File: src/rtl/ram_ctrl_pkg.sv
// Shared types and default geometry for the matrix RAM read/write controllers.
// Optional build macro RAM_WR_PARITY_EN appends an even-parity bit to each written word.
package ram_ctrl_pkg;

  localparam int DEF_DATA_W = 1024;
  localparam int DEF_WORD_W = 32;
  localparam int DEF_ROWS   = 32;
  localparam int DEF_ADDR_W = 10;
  localparam int WPR        = DEF_DATA_W / DEF_WORD_W;

`ifdef RAM_WR_PARITY_EN
  localparam int PAR_W = 1;
`else
  localparam int PAR_W = 0;
`endif

  typedef enum logic [1:0] {
    IDLE  = 2'd0,
    LOAD  = 2'd1,
    WRITE = 2'd2,
    DONE  = 2'd3
  } state_e;

endpackage

File: src/rtl/ram_write_controller_if.sv
// Row-accept handshake plus RAM write port of the write-back controller.
interface ram_write_controller_if
  import ram_ctrl_pkg::*;
#(
  parameter int DATA_W = DEF_DATA_W,
  parameter int WORD_W = DEF_WORD_W,
  parameter int ADDR_W = DEF_ADDR_W
) ();

  logic                    row_valid;
  logic [DATA_W-1:0]       row_data;
  logic                    row_ready;
  logic                    wr_en;
  logic [ADDR_W-1:0]       wr_addr;
  logic [WORD_W+PAR_W-1:0] wr_data;

  modport master (
    input  row_valid, row_data,
    output row_ready, wr_en, wr_addr, wr_data
  );

  modport slave (
    output row_valid, row_data,
    input  row_ready, wr_en, wr_addr, wr_data
  );

endinterface

File: src/rtl/ram_wr_serializer.sv
// Holds one result row and presents it one WORD_W slice at a time, low word first.
// With RAM_WR_PARITY_EN the presented word carries an even-parity bit on top.
module ram_wr_serializer
  import ram_ctrl_pkg::*;
#(
  parameter  int DATA_W  = DEF_DATA_W,
  parameter  int WORD_W  = DEF_WORD_W,
  localparam int N_WORDS = DATA_W / WORD_W,
  localparam int CNT_W   = (N_WORDS > 1) ? $clog2(N_WORDS) : 1
) (
  input  logic                    clk,
  input  logic                    rst_n,
  input  logic                    load,
  input  logic                    shift,
  input  logic [DATA_W-1:0]       row_data,
  output logic [CNT_W-1:0]        word_cnt,
  output logic                    last,
  output logic [WORD_W+PAR_W-1:0] word
);

  logic [DATA_W-1:0] shift_r;
  logic [CNT_W-1:0]  word_cnt_r;

`ifdef RAM_WR_PARITY_EN
  function automatic logic even_parity(input logic [WORD_W-1:0] value);
    return ^value;
  endfunction
`endif

  // Row shift register and word index; a load always restarts at word 0.
  always_ff @(posedge clk or negedge rst_n) begin
    if (!rst_n) begin
      shift_r    <= {DATA_W{1'b0}};
      word_cnt_r <= {CNT_W{1'b0}};
    end else if (load) begin
      shift_r    <= row_data;
      word_cnt_r <= {CNT_W{1'b0}};
    end else if (shift) begin
      shift_r    <= shift_r >> WORD_W;
      word_cnt_r <= word_cnt_r + CNT_W'(1);
    end
  end

  assign word_cnt = word_cnt_r;
  assign last     = (word_cnt_r == CNT_W'(N_WORDS - 1));

`ifdef RAM_WR_PARITY_EN
  assign word = {even_parity(shift_r[WORD_W-1:0]), shift_r[WORD_W-1:0]};
`else
  assign word = shift_r[WORD_W-1:0];
`endif

endmodule

File: src/rtl/ram_write_controller.sv
// Writes ROWS result rows to RAM as consecutive words starting at BASE_ADDR, then pulses finish.
// Build macro RAM_WR_PARITY_EN widens wr_data by one even-parity bit.
module ram_write_controller
  import ram_ctrl_pkg::*;
#(
  parameter int DATA_W    = DEF_DATA_W,
  parameter int WORD_W    = DEF_WORD_W,
  parameter int ROWS      = DEF_ROWS,
  parameter int ADDR_W    = DEF_ADDR_W,
  parameter int BASE_ADDR = 0
) (
  input  logic                   clk,
  input  logic                   rst_n,
  input  logic                   start,
  output logic                   busy,
  output logic                   finish,
  ram_write_controller_if.master bus
);

  localparam int N_WORDS = DATA_W / WORD_W;
  localparam int CNT_W   = (N_WORDS > 1) ? $clog2(N_WORDS) : 1;
  localparam int ROW_W   = (ROWS > 1) ? $clog2(ROWS) : 1;

  state_e                  state_r;
  state_e                  next_state_s;
  logic [ROW_W-1:0]        row_cnt_r;
  logic                    load_s;
  logic                    shift_s;
  logic                    row_clr_s;
  logic                    row_inc_s;
  logic [CNT_W-1:0]        word_cnt_s;
  logic                    last_s;
  logic [WORD_W+PAR_W-1:0] word_s;
  logic [ADDR_W-1:0]       row_base_s;
  logic [ADDR_W-1:0]       addr_s;
  logic                    writing_s;

  ram_wr_serializer #(
    .DATA_W (DATA_W),
    .WORD_W (WORD_W)
  ) u_serializer (
    .clk      (clk),
    .rst_n    (rst_n),
    .load     (load_s),
    .shift    (shift_s),
    .row_data (bus.row_data),
    .word_cnt (word_cnt_s),
    .last     (last_s),
    .word     (word_s)
  );

  // State register.
  always_ff @(posedge clk or negedge rst_n) begin
    if (!rst_n) begin
      state_r <= IDLE;
    end else begin
      state_r <= next_state_s;
    end
  end

  // Next-state decode and serializer/row-counter controls.
  always_comb begin
    next_state_s = state_r;
    load_s       = 1'b0;
    shift_s      = 1'b0;
    row_clr_s    = 1'b0;
    row_inc_s    = 1'b0;
    case (state_r)
      IDLE: begin
        if (start) begin
          next_state_s = LOAD;
          row_clr_s    = 1'b1;
        end else begin
          next_state_s = IDLE;
        end
      end
      LOAD: begin
        if (bus.row_valid) begin
          load_s       = 1'b1;
          next_state_s = WRITE;
        end else begin
          next_state_s = LOAD;
        end
      end
      WRITE: begin
        shift_s = 1'b1;
        if (last_s) begin
          if (row_cnt_r == ROW_W'(ROWS - 1)) begin
            next_state_s = DONE;
          end else begin
            row_inc_s    = 1'b1;
            next_state_s = LOAD;
          end
        end else begin
          next_state_s = WRITE;
        end
      end
      DONE:    next_state_s = IDLE;
      default: next_state_s = IDLE;
    endcase
  end

  // Row counter.
  always_ff @(posedge clk or negedge rst_n) begin
    if (!rst_n) begin
      row_cnt_r <= {ROW_W{1'b0}};
    end else if (row_clr_s) begin
      row_cnt_r <= {ROW_W{1'b0}};
    end else if (row_inc_s) begin
      row_cnt_r <= row_cnt_r + ROW_W'(1);
    end
  end

  // Address arithmetic is done at ADDR_W so it wraps modulo the RAM size.
  assign row_base_s = ADDR_W'(32'(row_cnt_r) * 32'(N_WORDS));
  assign addr_s     = ADDR_W'(BASE_ADDR) + row_base_s + ADDR_W'(word_cnt_s);
  assign writing_s  = (state_r == WRITE);

  assign bus.row_ready = (state_r == LOAD);
  assign bus.wr_en     = writing_s;
  assign bus.wr_addr   = writing_s ? addr_s : {ADDR_W{1'b0}};
  assign bus.wr_data   = writing_s ? word_s : {(WORD_W+PAR_W){1'b0}};
  assign busy          = (state_r != IDLE);
  assign finish        = (state_r == DONE);

endmodule

File: src/flat_wrapper.sv
// flat-port wrapper written by rule: the top's interface ports become plain ports
module ram_write_controller_flat import ram_ctrl_pkg::*;
#(
  parameter int DATA_W    = DEF_DATA_W,
  parameter int WORD_W    = DEF_WORD_W,
  parameter int ROWS      = DEF_ROWS,
  parameter int ADDR_W    = DEF_ADDR_W,
  parameter int BASE_ADDR = 0
)
  (clk, rst_n, start, busy, finish, bus_row_valid, bus_row_data, bus_row_ready, bus_wr_en, bus_wr_addr, bus_wr_data);
  ram_write_controller_if #(.DATA_W(DATA_W), .WORD_W(WORD_W), .ADDR_W(ADDR_W)) bus_i ();
  input  logic clk;
  input  logic rst_n;
  input  logic start;
  output logic busy;
  output logic finish;
  input wire logic [$bits(bus_i.row_valid)-1:0] bus_row_valid;
  input wire logic [$bits(bus_i.row_data)-1:0] bus_row_data;
  output wire logic [$bits(bus_i.row_ready)-1:0] bus_row_ready;
  output wire logic [$bits(bus_i.wr_en)-1:0] bus_wr_en;
  output wire logic [$bits(bus_i.wr_addr)-1:0] bus_wr_addr;
  output wire logic [$bits(bus_i.wr_data)-1:0] bus_wr_data;
  assign bus_i.row_valid = bus_row_valid;
  assign bus_i.row_data = bus_row_data;
  assign bus_row_ready = bus_i.row_ready;
  assign bus_wr_en = bus_i.wr_en;
  assign bus_wr_addr = bus_i.wr_addr;
  assign bus_wr_data = bus_i.wr_data;
  ram_write_controller #(.DATA_W(DATA_W), .WORD_W(WORD_W), .ROWS(ROWS), .ADDR_W(ADDR_W), .BASE_ADDR(BASE_ADDR)) u_core (.clk(clk), .rst_n(rst_n), .start(start), .busy(busy), .finish(finish), .bus(bus_i));
endmodule
File: config.mk
export PLATFORM = asap7
export DESIGN_NAME = ram_write_controller_flat
export DESIGN_NICKNAME = d
export VERILOG_FILES = /design/src/rtl/ram_ctrl_pkg.sv /design/src/rtl/ram_write_controller_if.sv /design/src/rtl/ram_wr_serializer.sv /design/src/rtl/ram_write_controller.sv /design/src/flat_wrapper.sv
export SDC_FILE = /design/constraint.sdc
export NUM_CORES = 2
export LEC_CHECK = 0
export ABC_AREA = 1
export BUFFER_PORTS_ARGS = -buffer_cell BUFx2_ASAP7_75t_R
export CORE_MARGIN = 3
export CORE_UTILIZATION = 45
export CORNER = BC
export CTS_BUF_LIST = BUFx8_ASAP7_75t_R
export DETAILED_ROUTE_END_ITERATION = 6
export PLACE_DENSITY_LB_ADDON = 0.1
export SLEW_MARGIN = 10
export SYNTH_ARGS = -nofsm -noshare
export SYNTH_HDL_FRONTEND = slang
export SYNTH_HIERARCHICAL = 1
export SYNTH_MINIMUM_KEEP_SIZE = 0
export SYNTH_SLANG_ARGS = --single-unit
File: constraint.sdc
# times in ps, capacitances in fF
create_clock -name clk -period 460 [get_ports clk]
set_input_delay 0 -clock clk [delete_from_list [all_inputs] [get_ports clk]]
set_output_delay 0 -clock clk [all_outputs]
set_load 1 [all_outputs]
==> flow_summary.toml <==
[run_status]
status = "finished with violations"
violations = "negative hold slack"

[hold_path]
hold_depth = 3
hp-class = "input pin to flip-flop"
hp-start = "bus_row_data[916]"

[placement]
place_ws_ps = 116
dp_hpwl_mm = 17.8
port_buffers = 1073
routabilityCongestion = 0.604
dp.cells = 6753

[yosys]
yosysTopAreaCellShare = 0.545
ys_ff_latch = 1036
yosysWarningCount = 34
netlist_area_um2 = 721
synth_area_leaders = "DFFASRHQNx1 54%, AO221x1 20%, AND2x2 12%, INVx1 6.3%, BUFx2 2.5%"
synthCells = 4579
syn_area_per_cell_um2 = 0.157
yosysTopAreaCell = "DFFASRHQNx1"
yosysUniqueCellTypes = 24
synth_seq_area_share = 0.545

[route]
wl_per_cell_um = 2.62
vias_per_cell = 6.82
detail-route-antenna-nets = 0
drc = 0
drtPass1Iterations = 5
vias = 68300
wl_mm = 26.2
drt_iter0_drc = 2738

[global_routing]
grt_pass1_wl_mm = 34.2
grt.overflow.total = 0
grt_use_total = 0.133
grt_pass1_vias = 54000
grt_max_degree = 132

[critical_path]
cpPeakStageDelay_ps = 76
cp-end-kind = "flip-flop"
crit_buf_inv = 3
path_class = "flip-flop to flip-flop"
cp_common_cell = "BUFx2"
cpMaxStageDelayCell = "DFFASRHQNx1"
cp.arrival_ps = 469
reg2reg_depth = 7
path_delay_family = "simple AND/OR/NAND/NOR gates"
crit_start = "u_core/state_r[0]$_DFF_PN0_"
start_kind = "flip-flop"
crit_fanout = 83
cp.required_ps = 531
path_depth = 7
reg2reg_from = "u_core/state_r[0]$_DFF_PN0_"
crit_chain = "NOR2x1 > AND2x6 > BUFx3 > AND2x2 > BUFx2 > AO221x1 > BUFx2"

[timing]
finalSetupTns_ps = 0
fin_ws_ps = 62.9
rsz0062_at_grt = "no"
tightest_slew_ps = 315
max_clock_freq_mhz = 2520
layout_min_cycle_time_ps = 397
max_slew_margin = 0.0152
finClkSkew_ps = 9.68
hold_viol = 1028
fin_crit_sh = 0.863
setup_viol = 0
drv_slew = 0
timing.hold.ws_ps = -52.7

[power_and_ir_drop]
power_density_nw_per_um2 = 15800
cellLeakagePower_uw = 0.511
vdd_ir_drop_max_v = 0.00667

[clock_tree]
cts_setup_buffers = 0
clkTransAtPathRegs_ps = 12
cts.sinks = 1036
clockBufferDepth = 3
tritoncts = "done"
clock-root-buffer = "BUFx8"
clk_latency_ps = 84
cts_max_level = 3
cts_made_buffers = 120

[floorplan]
die_height_um = 46.0
num_io_pins = 1074
die_w_um = 46.0
std_cell_rows = 147
start_util = 0.455
core_area_um2 = 1590
die-area_um2 = 2120

[cells_and_area]
fin_util = 0.683
fill_cells = 7803
syn_to_final_growth_pct = 50.2
drive_above_1_share = 0.557
layout_common_cells = "4138 x BUFx2, 1089 x INVx1, 1036 x DFFASRHQNx1, 1036 x TIEHIx1"
nNetsFinal = 10600
final_common_cell = "BUFx2"
num_antenna_cells = 0
fin_cells = 10000

[flow_run]
drv_cap = 0
==> worst reg2reg max path, stage delays in order, from the launching register on <==
cell and delay (ps):
DFFASRHQNx1 76, NOR2x1 29, AND2x6 35, BUFx3 59, AND2x2 142, BUFx2 15, AO221x1 21, BUFx2 14
==> cell usage after synthesis <==
cell / number
INVx1: 1044
DFFASRHQNx1: 1036
AND2x2: 994
AO221x1: 993
BUFx2: 249
BUFx6f: 95
AND3x1: 38
AO22x1: 32
BUFx3: 23
NOR2x1: 17
NAND2x1: 13
BUFx12f: 10
AOI21x1: 8
OAI21x1: 7
NAND3x1: 3
NOR2x2: 3
AO21x1: 2
AOI211x1: 2
BUFx4f: 2
INVx2: 2
OA21x2: 2
TIEHIx1: 2
INVx3: 1
NAND2x2: 1
==> cell type report <==
| class | count | area (µm²) | area share |
|---|---|---|---|
| clock inverter | 52 | 2.77 | 0.00256 |
| clock buffer | 148 | 25.9 | 0.0239 |
| timing repair buffer | 4219 | 314 | 0.290 |
| sequential | 1036 | 393 | 0.363 |
| tap | 368 | 10.7 | 0.00991 |
| inverter | 1047 | 45.9 | 0.0424 |
| tie | 1036 | 45.3 | 0.0419 |
| multi-input combinational | 2115 | 246 | 0.227 |
==> logic make-up after synthesis <==
kind of cell / synth area share
AO/OA/AOI/OAI: 0.210
other: 0.000121
buffers and inverters: 0.115
flip-flops: 0.545
AND/OR/NAND/NOR: 0.130
==> power by group <==
group          total [µW]  internal (µW)  switching, µW
registers            5780           5330            457
logic                8560           4630           3930
clock network        2710           1480           1240
total               17100          11400           5630
==> path summary, 6_finish.rpt <==
kind | to | slack (ps)
worst min register to register | u_core/u_serializer/word_cnt[1]$_DFFE_PN0P_ | 43
worst max register to register | u_core/u_serializer/shift_r[502]$_DFFE_PN0P_ | 63
worst max-delay path | u_core/u_serializer/shift_r[502]$_DFFE_PN0P_ | 63
min in group asynchronous | u_core/u_serializer/shift_r[795]$_DFFE_PN0P_ | 0.2
worst min-delay path | u_core/u_serializer/shift_r[916]$_DFFE_PN0P_ | -53
max in group asynchronous | u_core/u_serializer/shift_r[709]$_DFFE_PN0P_ | 249
==> state kept, by name, summed over array words and instances (netlist names) <==
signal,count
u_core/row_cnt_r,5
u_core/u_serializer/shift_r,1024
u_core/state_r,2
u_core/u_serializer/word_cnt,5
==> timing repair <==
action                      CTS  global route
setup endpoints to repair     0             0
hold endpoints to repair   1436          1030
resized for setup             0             0
hold buffers               1394          1672
==> layer usage <==
metal / global-route usage / vias to the layer above / wire length [µm]
M6: 0 / 6 / 5
M5: 0.0788 / 20 / 2110
M3: 0.238 / 6617 / 12100
M7: 0 / - / 5
M1: - / 24400 / -
M2: 0.268 / 36100 / 7430
M4: 0.0800 / 1125 / 4550
==> per-stage QoR <==
step                cell area, µm²  total power [µW]  hold slack (ps)
floorplan                      766             11200            -16.9
global placement               830             11700             1.68
detailed placement             830             11800            0.980
CTS                            960             15500            -65.8
global route                  1080             17500            -59.0
finish                        1080             17100            -52.7
Note: power is estimated with default switching activity, not from simulation.
